===== src/rtl/cnt_obi_regs.sv =====
// Free-running up-counter with threshold wrap and a 4-register OBI window; level terminal-count interrupt.
// Latency: rvalid/rdata one cycle after gnt. Backpressure: none, gnt = req every cycle.
package cnt_obi_pkg;

    typedef struct packed {
        logic        req;
        logic        we;
        logic [3:0]  be;
        logic [31:0] addr;
        logic [31:0] wdata;
    } obi_req_t;

    typedef struct packed {
        logic        gnt;
        logic        rvalid;
        logic [31:0] rdata;
    } obi_resp_t;

endpackage

module cnt_obi_regs
    import cnt_obi_pkg::*;
#(
    parameter int unsigned CNT_W = 32
) (
    input  logic             clk_i,
    input  logic             rst_ni,
    input  obi_req_t         bus_req_i,
    output obi_resp_t        bus_rsp_o,
    output logic             tc_int_o,
    output logic [CNT_W-1:0] cnt_value_o
);

    typedef enum logic [1:0] {
        REG_CTRL   = 2'd0,
        REG_THRESH = 2'd1,
        REG_VALUE  = 2'd2,
        REG_STATUS = 2'd3
    } reg_sel_e;

    logic             en_q, en_d;
    logic             ie_q, ie_d;
    logic             tc_q, tc_d;
    logic [CNT_W-1:0] thresh_q, thresh_d;
    logic [CNT_W-1:0] value_q, value_d;
    logic             rvalid_q, rvalid_d;
    logic [31:0]      rdata_q, rdata_d;

    logic             wr_en;
    logic             rd_en;
    reg_sel_e         sel;
    logic             clr;
    logic             terminal;
    logic             tc_set;
    logic [31:0]      rd_mux;
    logic             unused_addr_bits;

    function automatic logic [31:0] be_merge(input logic [31:0] old_v,
                                             input logic [31:0] new_v,
                                             input logic [3:0]  be);
        logic [31:0] res;
        for (int b = 0; b < 4; b++) begin
            res[b*8 +: 8] = be[b] ? new_v[b*8 +: 8] : old_v[b*8 +: 8];
        end
        return res;
    endfunction

    assign wr_en            = bus_req_i.req & bus_req_i.we;
    assign rd_en            = bus_req_i.req & ~bus_req_i.we;
    assign sel              = reg_sel_e'(bus_req_i.addr[3:2]);
    assign terminal         = en_q && (value_q == thresh_q);
    assign unused_addr_bits = ^{bus_req_i.addr[31:4], bus_req_i.addr[1:0]};

    always_comb begin
        rd_mux = 32'd0;
        unique case (sel)
            REG_CTRL:   rd_mux = {29'd0, ie_q, 1'b0, en_q};
            REG_THRESH: rd_mux = 32'(thresh_q);
            REG_VALUE:  rd_mux = 32'(value_q);
            REG_STATUS: rd_mux = {31'd0, tc_q};
            default:    rd_mux = 32'd0;
        endcase
    end

    always_comb begin
        en_d     = en_q;
        ie_d     = ie_q;
        thresh_d = thresh_q;
        value_d  = value_q;
        tc_d     = tc_q;
        clr      = 1'b0;
        tc_set   = 1'b0;

        if (wr_en && sel == REG_CTRL && bus_req_i.be[0]) begin
            en_d = bus_req_i.wdata[0];
            clr  = bus_req_i.wdata[1];
            ie_d = bus_req_i.wdata[2];
        end

        if (wr_en && sel == REG_THRESH) begin
            thresh_d = CNT_W'(be_merge(32'(thresh_q), bus_req_i.wdata, bus_req_i.be));
        end

        // Bus write beats CLR beats counting; TC only fires when the count step is taken.
        if (wr_en && sel == REG_VALUE) begin
            value_d = CNT_W'(be_merge(32'(value_q), bus_req_i.wdata, bus_req_i.be));
        end else if (clr) begin
            value_d = '0;
        end else if (en_q) begin
            value_d = terminal ? '0 : value_q + CNT_W'(1);
            tc_set  = terminal;
        end

        if (wr_en && sel == REG_STATUS && bus_req_i.be[0] && bus_req_i.wdata[0]) begin
            tc_d = 1'b0;
        end
        if (tc_set) begin
            tc_d = 1'b1;
        end

        rvalid_d = bus_req_i.req;
        rdata_d  = rd_en ? rd_mux : 32'd0;
    end

    always_ff @(posedge clk_i or negedge rst_ni) begin
        if (!rst_ni) begin
            en_q     <= 1'b0;
            ie_q     <= 1'b0;
            tc_q     <= 1'b0;
            thresh_q <= '0;
            value_q  <= '0;
            rvalid_q <= 1'b0;
            rdata_q  <= 32'd0;
        end else begin
            en_q     <= en_d;
            ie_q     <= ie_d;
            tc_q     <= tc_d;
            thresh_q <= thresh_d;
            value_q  <= value_d;
            rvalid_q <= rvalid_d;
            rdata_q  <= rdata_d;
        end
    end

    assign bus_rsp_o.gnt    = bus_req_i.req;
    assign bus_rsp_o.rvalid = rvalid_q;
    assign bus_rsp_o.rdata  = rdata_q;
    assign tc_int_o         = tc_q & ie_q;
    assign cnt_value_o      = value_q;

endmodule


===== config.mk =====
export PLATFORM = ihp-sg13g2
export DESIGN_NAME = cnt_obi_regs
export DESIGN_NICKNAME = d
export VERILOG_FILES = /design/src/rtl/cnt_obi_regs.sv
export SDC_FILE = /design/constraint.sdc
export NUM_CORES = 1
export LEC_CHECK = 0
export BUFFER_PORTS_ARGS = -buffer_cell sg13g2_buf_2
export CAP_MARGIN = 20
export CORE_AREA = 35 35 180 183
export CTS_CLUSTER_DIAMETER = 120
export DETAILED_ROUTE_END_ITERATION = 12
export DIE_AREA = 0 0 215 218
export GPL_TIMING_DRIVEN = 0
export HOLD_SLACK_MARGIN = 0.03
export PLACE_DENSITY = 0.74
export REMOVE_ABC_BUFFERS = 1
export SLEW_MARGIN = 30
export SYNTH_ARGS = -nofsm -noshare
export SYNTH_HDL_FRONTEND = slang
export SYNTH_SLANG_ARGS = --single-unit
export TNS_END_PERCENT = 20

===== constraint.sdc =====
create_clock -name clk_i -period 2.9 [get_ports clk_i]
set_input_delay 0.145 -clock clk_i [delete_from_list [all_inputs] [get_ports clk_i]]
set_output_delay 0.145 -clock clk_i [all_outputs]
set_load 0.05 [all_outputs]

==> metrics.md, run 1 <==
| Metric | Value |
|---|---|
| P&R area growth vs syn | `17.6%` |
| Layout net count | `838` |
| Die area | `0.0469 mm2` |
| F_max | `0.474 GHz` |
| CTS max path bufs | `2` |
| Clock sink count | `100` |
| Mapped Cells | `620` |
| Reg2reg path depth | `8` |
| GP Congestion | `0.518` |
| RSZ-0062 raised after global routing | `false` |
| Max-slew violations | `0` |
| R2r startpoint | `cnt_value_o[7]$_DFFE_PN0P_` |
| Num CTS Buffers | `17` |
| Critical Path Source Type | `flip-flop` |
| Share of layout cells above drive strength 1 | `0.164` |
| DRC viols | `0` |
| Die height | `218 um` |
| Slowest-stage cell, CP | `nor4_1` |
| PD cells | `421 mW/mm2` |
| # IOs | `139` |
| Max VDD drop | `7.41 mV` |
| Leakage | `626 nW` |
| Total global routing overflow | `0` |
| Period minus WS final | `2.11 ns` |
| Site row count | `38` |
| Port Buffer Count | `108` |
| WL/cell | `35.3 um` |
| Final setup skew | `0.00809 ns` |
| ANT cells | `0` |
| # H-tree levels | `4` |
| Final Hold Fails | `0` |
| First-pass iteration count of the detailed router | `5` |
| Setup tns final | `0 ns` |
| Initial Utilization | `0.494` |
| Worst Path Arrival | `2.30 ns` |
| Min-delay src | `bus_req_i[13]` |
| R2r endpoint | `cnt_value_o[26]$_DFFE_PN0P_` |
| Crit Path Max Fanout | `8` |
| Slew @ Worst Pin | `0.874 ns` |
| CTS root buf | `buf_8` |
| Yosys cell types | `31` |
| DR iter-0 viols | `283` |
| CP required | `3.08 ns` |
| Fillers | `1097` |
| Ys Warns | `1` |
| Clk pin slew, worst setup/hold paths | `0.03 ns` |
| DIE WIDTH | `215 um` |
| Final setup viols | `0` |
| Failing checks | `max-fanout violations` |
| Maxcap violations | `0` |
| Vias per inst | `7.03` |
| First-pass GRT wire length | `40000 um` |
| Syn_area_per_cell | `16.6 um2` |
| Later-pin clock latency in the skew report | `0.30 ns` |
| Finished Cell Area | `0.0121 mm2` |
| Largest net degree at the start of global routing | `17` |
| Critical Path Source | `cnt_value_o[7]$_DFFE_PN0P_` |
| Reg2reg setup slack | `0.79 ns` |
| Total wire length | `27400 um` |
| Placed cell area | `0.0110 mm2` |
| Total global-route track usage | `0.0765` |
| Crit path to | `cnt_value_o[26]$_DFFE_PN0P_` |
| Worst min path class | `in2reg` |
| Register area share after synthesis | `0.476` |
| Netlist Area Pre-Place | `0.0103 mm2` |
| Max-fanout violation count | `1` |
| Initial antenna violation count | `0` |
| Slew HR | `0.652` |
| Detailed Place HPWL | `21400 um` |
| Post-CTS Resized | `0` |
| Status | `finished with violations` |
| Post-DRT Antenna Nets | `0` |
| Register bit count reported by yosys | `100` |
| Vias in the first global route | `5301` |
| Final Power | `5.09 mW` |
| Tapcell count | `0` |
| CP endpoint kind | `flip-flop` |
| CP peak stage delay | `0.48 ns` |
| Vias | `5458` |
| Cell Chain, Critical Path | `buf_1 > nand3_1 > nor4_1 > buf_1 > and4_1 > nand4_1 > nand3b_1 > nand3_1` |
| CTS tree | `built` |
| Core box area | `0.0208 mm2` |
| Critical path class | `reg2reg` |
| Final Cycle Share | `0.728` |
## per-stage QoR
step,instances,hold slack [ns],utilization,worst slack [ns]
6_report,776,0.0490,0.581,0.789
2_1_floorplan,537,0.177,-,1.06
4_1_cts,764,0.0304,0.571,0.818
5_1_grt,776,0.0301,0.581,0.699
3_3_place_gp,645,0.271,0.498,0.102
3_5_place_dp,728,0.273,0.527,0.834
## cell families after synthesis
| group | count (synthesis) | synth area share |
|---|---|---|
| buf+inv | 102 | 0.0974 |
| simple gates | 294 | 0.264 |
| xor+xnor | 25 | 0.0353 |
| compound gates | 65 | 0.0653 |
| flops | 100 | 0.476 |
| mux | 34 | 0.0619 |
## final cells by class
class	instances	area, um2	area share
Inverter	19	103	0.00855
Timing Repair Buffer	210	1890	0.156
Multi-Input combinational cell	418	4390	0.363
Clock buffer	17	749	0.0620
Clock inverter	12	65.3	0.00540
Sequential cell	100	4900	0.405
## state kept, by name (all words and copies together) (netlist names)
| name | count |
|---|---|
| cnt_value_o | 32 |
| rdata_q | 32 |
| thresh_q | 32 |
| en_q | 1 |
| ie_q | 1 |
| rvalid_q | 1 |
| tc_q | 1 |
## worst max-delay path, delay by kind of cell (launching register included)
kind | cells | cell delay (ns)
buffers and inverters | 2 | 0.47
and+or+nand+nor | 6 | 1.33
DFF | 1 | 0.20
## per-layer routing
metal / part of all wire / global-route usage / wire length (um) / vias to the layer above
Metal5: 0.00088 / 0 / 24 / -
Metal1: - / - / - / 2600
Metal4: 0.076 / 0.00586 / 2090 / 5
Metal3: 0.43 / 0.116 / 11800 / 313
Metal2: 0.49 / 0.191 / 13500 / 2540
## worst min-delay path by stage
stage	endpoint	slack, ns	cells past startpoint
6_report	thresh_q[13]$_DFFE_PN0P_	0.05	2
5_1_grt	thresh_q[13]$_DFFE_PN0P_	0.03	2
4_1_cts	thresh_q[31]$_DFFE_PN0P_	0.03	2
3_5_place_dp	rvalid_q$_DFF_PN0_	0.27	1
3_3_place_gp	rvalid_q$_DFF_PN0_	0.27	1
2_1_floorplan	rvalid_q$_DFF_PN0_	0.18	0
## cell usage after synthesis
master	count	area share
nand4_1	58	0.061
and4_1	4	0.0056
dfrbpq_1	100	0.48
or4_1	1	0.0014
mux2_1	33	0.058
nand2_1	52	0.037
nor2b_1	10	0.0088
nand2_2	1	0.0011
buf_1	35	0.025
mux4_1	1	0.0037
o21ai_1	15	0.013
inv_1	19	0.010
buf_2	31	0.027
nand2b_1	1	0.00088
xor2_1	23	0.032
nor3_1	24	0.021
or2_1	4	0.0035
a221oi_1	2	0.0028
nor4_1	25	0.026
xnor2_1	2	0.0028
nand3_1	60	0.053
and3_1	5	0.0062
a21oi_1	8	0.0071
and2_1	6	0.0053
buf_4	9	0.013
nand3b_1	2	0.0025
buf_8	6	0.014
nor2_1	40	0.028
a22oi_1	40	0.042
buf_16	2	0.0088
nor3_2	1	0.0016
## cell usage in the layout (no fill, tap or decap)
master         count
nor3_1            24
nand2_1           52
and3_1             5
nor2b_1           10
inv_1             31
o21ai_1           15
dfrbpq_1         100
mux4_1             1
buf_8              1
mux2_1            33
and2_1             6
buf_1             83
nand4_1           58
nand2_2            1
nand3_1           60
a221oi_1           2
nor4_1            25
and4_1             4
or4_1              1
buf_16            16
xor2_1            23
nor2_1            40
nand2b_1           1
xnor2_1            2
a21oi_1            8
buf_2            108
nand3b_1           2
a22oi_1           40
dlygate4sd3_1     19
nor3_2             1
or2_1              4
## report_power, final
group          switching, mW  internal [mW]
combinational          0.926          0.487
clock                  0.422          0.839
sequential             0.217           2.20
## timing repair
action	CTS	global route
hold buffers	7	12
endpoints found under the hold margin	7	13
setup buffers	0	0
Note: power is estimated with default switching activity, not from simulation.
==> run 2: changes to the inputs <==
--- a/config.mk
+++ b/config.mk
@@ -5,15 +5,16 @@
 export SDC_FILE = /design/constraint.sdc
 export NUM_CORES = 1
 export LEC_CHECK = 0
+export ABC_AREA = 1
 export BUFFER_PORTS_ARGS = -buffer_cell sg13g2_buf_2
 export CAP_MARGIN = 20
-export CORE_AREA = 35 35 180 183
+export CORE_AREA = 35 35 171 174
 export CTS_CLUSTER_DIAMETER = 120
 export DETAILED_ROUTE_END_ITERATION = 12
-export DIE_AREA = 0 0 215 218
+export DIE_AREA = 0 0 206 209
 export GPL_TIMING_DRIVEN = 0
 export HOLD_SLACK_MARGIN = 0.03
-export PLACE_DENSITY = 0.74
+export PLACE_DENSITY = 0.76
 export REMOVE_ABC_BUFFERS = 1
 export SLEW_MARGIN = 30
 export SYNTH_ARGS = -nofsm -noshare
==> constraint.sdc (replaced) <==
create_clock -name clk_i -period 2.12 [get_ports clk_i]
set_input_delay 0.106 -clock clk_i [delete_from_list [all_inputs] [get_ports clk_i]]
set_output_delay 0.106 -clock clk_i [all_outputs]
set_load 0.05 [all_outputs]
==> metrics.md, run 2 <==
| Metric | Value |
|---|---|
| Synth top area cells | `dfrbpq_1 (54%), a22oi_1 (8.2%), nor2_1 (5.6%)` |
| Total global-route track usage | `0.0792` |
| Site row count | `36` |
| Fillers | `965` |
| Maxcap violations | `0` |
| Post-Place Cells | `703` |
| Top-area cell type share of the netlist area | `0.542` |
| First-pass GRT wire length | `38400 um` |
| WL/cell | `32.0 um` |
| Failing checks | `max-fanout violations, negative setup slack` |
| Netlist Area Pre-Place | `0.00905 mm2` |
| Clock sink count | `100` |
| FF+latch area | `0.00491 mm2` |
| Critical Path Source Type | `flip-flop` |
| Die area | `0.0431 mm2` |
| Yosys cell types | `24` |
| Status | `finished with violations` |
| P&R area growth vs syn | `27.1%` |
| Commonest non-fill, non-tap cell in the layout | `buf_2` |
| Most frequent cells in the layout | `buf_2 (114), dfrbpq_1 (96), buf_1 (85), inv_1 (74), a22oi_1 (68)` |
| CP required | `2.33 ns` |
| Die height | `209 um` |
| CTS root buf | `buf_4` |
| Max-slew violations | `0` |
| Port Buffer Count | `108` |
| Layout net count | `862` |
| CP endpoint kind | `flip-flop` |
| CTS max path bufs | `2` |
| RSZ-0062 raised after global routing | `true` |
| Register area share after synthesis | `0.542` |
| Wire length on Metal3 | `11700 um` |
| Most used DFF post-synth | `dfrbpq_1` |
| Vias per inst | `6.50` |
| Final setup viols | `9` |
| F_max | `0.394 GHz` |
| Syn_area_per_cell | `15.9 um2` |
| R2r startpoint | `cnt_value_o[2]$_DFFE_PN0P_` |
| Placed cell area | `0.0102 mm2` |
| Mapped Cells | `570` |
| Worst Path Arrival | `2.75 ns` |
| DR iter-0 viols | `386` |
| CP peak stage delay | `0.20 ns` |
| Slowest-stage cell, CP | `dfrbpq_2` |
| CTS tree | `built` |
| DRC viols | `0` |
| Slew HR | `0.885` |
| Final Hold Fails | `0` |
| Largest area contributor in the netlist | `dfrbpq_1` |
| Final setup skew | `0.00838 ns` |
| Setup ws final | `-0.415 ns` |
| Metal4 wire len | `2070 um` |
| Post-DRT Antenna Nets | `0` |
| Core box area | `0.0185 mm2` |
| Commonest cells post-synth | `dfrbpq_1 (100), nor2_1 (70), a22oi_1 (68), nand2_1 (68), inv_1 (64)` |
| Clk pin slew, worst setup/hold paths | `0.04 ns` |
| Most frequent cell after synthesis | `dfrbpq_1` |
| Register bit count reported by yosys | `100` |
| Total global routing overflow | `0` |
| First-pass iteration count of the detailed router | `4` |
| Post-Place Worst Slack | `-0.862 ns` |
| PD cells | `562 mW/mm2` |
| Cell Chain, Critical Path | `inv_4 > nor3_2 > nand4_1 > buf_2 > nor3_2 > nand4_1 > buf_2 > nor3_2 > buf_1 > nand4_1 > buf_4 > nor3_2 > nand4_1 > nor3_2 > buf_1 > nand3_1 > nor2_2 > nand2b_1 > nand2_1 > nand3_1 > a22oi_1` |
| Tapcell count | `0` |
| Initial Utilization | `0.489` |
| Crit path to | `cnt_value_o[29]$_DFFE_PN0P_` |
| Final Power | `6.47 mW` |
| Largest net degree at the start of global routing | `17` |
| Crit Path Max Fanout | `6` |
| Slew @ Worst Pin | `0.288 ns` |
| Vias in the first global route | `5230` |
| Critical path class | `reg2reg` |
| Share of layout cells above drive strength 1 | `0.195` |
| Max-fanout violation count | `1` |
| Finished Cell Area | `0.0115 mm2` |
| Ys Warns | `1` |
| Detailed Place HPWL | `19800 um` |
| Period minus WS final | `2.54 ns` |
| ANT cells | `0` |
| Metal2 Routed Length | `11800 um` |
| Max VDD drop | `8.76 mV` |
| Final Cycle Share | `1.20` |
| Total wire length | `25600 um` |
| Multi-input gate area | `0.00354 mm2` |
| DIE WIDTH | `206 um` |
| # H-tree levels | `4` |
| GP Congestion | `0.548` |
| Leakage | `510 nW` |
| # IOs | `139` |
| Later-pin clock latency in the skew report | `0.34 ns` |
| Reg2reg setup slack | `-0.42 ns` |
| Initial antenna violation count | `0` |
| Critical Path Source | `cnt_value_o[2]$_DFFE_PN0P_` |
| Reg2reg path depth | `21` |
| R2r endpoint | `cnt_value_o[29]$_DFFE_PN0P_` |
| WHS | `0.0541 ns` |
| Fin cells | `800` |
| Vias | `5201` |
| Num CTS Buffers | `17` |
| Most used cell, CP | `nor3_2` |
| Worst min path class | `in2reg` |
==> run 2: changes by cell type in the layout (fill, tap and decap cells not counted), moves of 22 or more <==
cell	before	now
a21oi_1	8	46
a22oi_1	40	68
inv_1	31	74
nand3_1	60	33
nand4_1	58	16
nor2_1	40	67
nor3_1	24	2
==> run 2: what timing repair did <==
action / CTS / global route
hold endpoints to repair: 68 / 0
resized for setup: 10 / 6
endpoints found under the setup margin: 13 / 23
setup buffers: 47 / 8
pin swaps: 6 / 10
hold buffers: 33 / 0
gates cloned: 0 / 0
==> run 2: worst min-delay path by stage <==
stage,start,to,slack [ns],cells past startpoint
2_1_floorplan,bus_req_i[69],rvalid_q$_DFF_PN0_,0.14,0
3_3_place_gp,bus_req_i[69],rvalid_q$_DFF_PN0_,0.23,1
3_5_place_dp,bus_req_i[69],rvalid_q$_DFF_PN0_,0.24,1
4_1_cts,bus_req_i[35],tc_q$_DFFE_PN0P_,0.03,4
5_1_grt,bus_req_i[34],tc_q$_DFFE_PN0P_,0.03,4
6_report,bus_req_i[35],tc_q$_DFFE_PN0P_,0.05,4
==> run 2: kinds of logic (layout without fill, tap and decap cells) <==
kind of cell	count (synthesis)	after routing	synth area share
xor gates and xnor gates	5	5	0.00802
muxes	19	19	0.0381
buffers and inverters	101	331	0.0690
AOI/OAI and AO/OA	131	131	0.146
DFF	100	100	0.542
and+or+nand+nor	214	214	0.197
==> run 2: worst max-delay path: cells and delay by family, from the launching register on <==
kind	cells	cell delay, ns
buf+inv	6	0.59
flops	1	0.20
simple gates	14	1.52
compound gates	1	0.08
==> run 2: power breakdown <==
part           switching (mW)  internal (mW)
Clock                   0.486          0.587
Sequential              0.310           3.10
Combinational            1.33          0.650
==> run 2: area by class of cell <==
type | instances | share of cell area
sequential | 100 | 0.427
multi-input combinational | 369 | 0.308
timing repair buffer | 233 | 0.192
clock buffer | 17 | 0.0341
inverter | 69 | 0.0341
clock inverter | 12 | 0.00568
==> run 2: through the flow <==
stage,setup TNS [ns],util
final,-2.44,0.622
after global routing,-4.22,0.622
after CTS,-2.25,0.626
after detailed placement,-6.51,0.552
after global placement,-44.31,0.529
after floorplan,-1.77,-
==> run 2: per-layer routing <==
layer,global-route usage,vias up,part of all wire
Metal1,-,2488,-
Metal2,0.187,2414,0.46
Metal3,0.128,297,0.46
Metal4,0.00755,2,0.081
Metal5,0,-,0.00051
==> run 3: changes to the inputs <==
--- a/config.mk
+++ b/config.mk
@@ -5,16 +5,16 @@
 export SDC_FILE = /design/constraint.sdc
 export NUM_CORES = 1
 export LEC_CHECK = 0
-export ABC_AREA = 1
+export ABC_AREA = 0
 export BUFFER_PORTS_ARGS = -buffer_cell sg13g2_buf_2
 export CAP_MARGIN = 20
-export CORE_AREA = 35 35 171 174
+export CORE_AREA = 35 35 173 176
 export CTS_CLUSTER_DIAMETER = 120
 export DETAILED_ROUTE_END_ITERATION = 12
-export DIE_AREA = 0 0 206 209
+export DIE_AREA = 0 0 208 211
 export GPL_TIMING_DRIVEN = 0
 export HOLD_SLACK_MARGIN = 0.03
-export PLACE_DENSITY = 0.76
+export PLACE_DENSITY = 0.81
 export REMOVE_ABC_BUFFERS = 1
 export SLEW_MARGIN = 30
 export SYNTH_ARGS = -nofsm -noshare
==> metrics.md, run 3 (synthesis gave the netlist of run 1 again) <==
| Metric | Value |
|---|---|
| CP endpoint kind | `flip-flop` |
| Site row count | `36` |
| ANT cells | `0` |
| Busiest grt layer | `Metal2` |
| Vias | `5594` |
| Tapcell count | `0` |
| Critical Path Source Type | `input port` |
| Status | `finished with violations` |
| Failing checks | `max-fanout violations` |
| GP Congestion | `0.520` |
| Vias in the first global route | `5370` |
| Final Hold Fails | `0` |
| # IOs | `139` |
| First-pass iteration count of the detailed router | `5` |
| CTS max path bufs | `2` |
| Total global routing overflow | `0` |
| Worst Path Arrival | `2.26 ns` |
| Share of layout cells above drive strength 1 | `0.167` |
| Metal3 Use GR | `0.126` |
| Period minus WS final | `2.04 ns` |
| WHS | `0.0586 ns` |
| Clk pin slew, worst setup/hold paths | `0.04 ns` |
| Fillers | `912` |
| DRC viols | `0` |
| Leakage | `505 nW` |
| Max-fanout violation count | `1` |
| Die area | `0.0439 mm2` |
| Maxcap violations | `0` |
| Layout net count | `853` |
| Clock sink count | `100` |
| Initial antenna violation count | `0` |
| Critical path class | `in2reg` |
| First-pass GRT wire length | `40400 um` |
| Slew HR | `0.655` |
| Largest net degree at the start of global routing | `17` |
| P&R area growth vs syn | `16.8%` |
| Metal4 wire len | `2550 um` |
| Num CTS Buffers | `17` |
| FF+latch area | `0.00490 mm2` |
| Commonest non-fill, non-tap cell in the layout | `buf_2` |
| Vias per inst | `7.07` |
| Slew @ Worst Pin | `0.866 ns` |
| Final Cycle Share | `0.961` |
| Total global-route track usage | `0.0819` |
| Port Buffer Count | `108` |
| Metal2 GRT Util | `0.200` |
| Crit Path Max Fanout | `8` |
| PD cells | `530 mW/mm2` |
| Wire length on Metal3 | `11900 um` |
| Total wire length | `27700 um` |
| Final setup viols | `0` |
| Initial Utilization | `0.549` |
| CTS tree | `built` |
| CP peak stage delay | `0.35 ns` |
| Post-DRT Antenna Nets | `0` |
| Core box area | `0.0187 mm2` |
| Post-Place Cells | `728` |
| Slowest-stage cell, CP | `dlygate4sd3_1` |
| DR iter-0 viols | `483` |
| # H-tree levels | `4` |
| Detailed Place HPWL | `21800 um` |
| Metal2 Routed Length | `13300 um` |
| WL/cell | `35.1 um` |
| Metal4 Resource Use GR | `0.00902` |
| Post-Place Worst Slack | `0.0653 ns` |
| DIE WIDTH | `208 um` |
| Max VDD drop | `8.86 mV` |
| Die height | `211 um` |
| RSZ-0062 raised after global routing | `false` |
| Final Power | `6.37 mW` |
| Setup ws final | `0.0822 ns` |
| Most used cell, CP | `buf_1` |
| Max-slew violations | `0` |
| Fin cells | `791` |
| Multi-input gate area | `0.00441 mm2` |
| CP required | `2.34 ns` |
| F_max | `0.491 GHz` |
| Worst min path class | `in2reg` |
| Final setup skew | `0.00436 ns` |
| Later-pin clock latency in the skew report | `0.35 ns` |
| Cell Chain, Critical Path | `dlygate4sd3_1 > buf_2 > nand3b_1 > nor2_1 > buf_1 > buf_1 > nor2_1 > a21oi_1 > buf_1 > nand3_1 > nand4_1` |
| Most frequent cells in the layout | `buf_2 (111), dfrbpq_1 (100), buf_1 (80), nand3_1 (60), nand4_1 (58)` |
| CTS root buf | `buf_4` |
==> run 3: cell types whose count changed in the layout (fill, tap and decap cells not counted), sizes merged, moves of 14 or more <==
cell	delta
nand4	+42
nand2	-17
nand3	+27
mux2	+14
nor2	-30
inv	-50
nor4	+20
nor3	+17
a21oi	-38
xor2	+20
a22oi	-28
==> run 3: worst paths after layout <==
kind                                              from                           to  slack [ns]  cells after the start
max                                      bus_req_i[69]   cnt_value_o[4]$_DFFE_PN0P_        0.08                     11
min                                      bus_req_i[35]             en_q$_DFFE_PN0P_        0.06                      4
max reg2reg                cnt_value_o[12]$_DFFE_PN0P_  cnt_value_o[26]$_DFFE_PN0P_        0.17                      8
min reg2reg                           tc_q$_DFFE_PN0P_             tc_q$_DFFE_PN0P_        0.33                      2
max in group asynchronous                       rst_ni     thresh_q[20]$_DFFE_PN0P_        1.24                      5
min in group asynchronous                       rst_ni     thresh_q[23]$_DFFE_PN0P_        0.11                      2
==> run 3: cell type report <==
type	instances	share of cell area
Clock buffer	17	0.0326
Clock inverter	12	0.00544
Timing Repair Buffer	225	0.178
Inverter	19	0.00861
Sequential cell	100	0.408
Multi-Input combinational cell	418	0.367
==> run 3: worst max-delay path, delay by kind of cell <==
| family | cells | cell delay [ns] |
|---|---|---|
| buffers and inverters | 5 | 1.12 |
| AO/OA/AOI/OAI | 1 | 0.20 |
| AND/OR/NAND/NOR | 5 | 0.83 |
==> run 3: layer usage <==
metal	vias up	share of wire
Metal4	2	0.092
Metal5	-	0.00032
Metal1	2625	-
Metal2	2607	0.48
Metal3	360	0.43
==> run 3: where the power goes <==
| part | internal [mW] | switching, mW |
|---|---|---|
| registers | 3.00 | 0.302 |
| logic | 0.691 | 1.30 |
| clock network | 0.588 | 0.484 |
==> run 3: what timing repair did <==
item,CTS,global route
endpoints found under the hold margin,68,0
gates resized for setup,0,5
hold buffers,34,0
setup buffers,0,0
endpoints found under the setup margin,0,15
==> run 3: per-stage QoR <==
step | util | area [um2] | TNS, ns
after floorplan | - | 9390 | 0
final | 0.641 | 12000 | 0
after global placement | 0.553 | 10400 | -13.82
after detailed placement | 0.585 | 11000 | 0
after CTS | 0.639 | 12000 | 0
after global routing | 0.641 | 12000 | 0
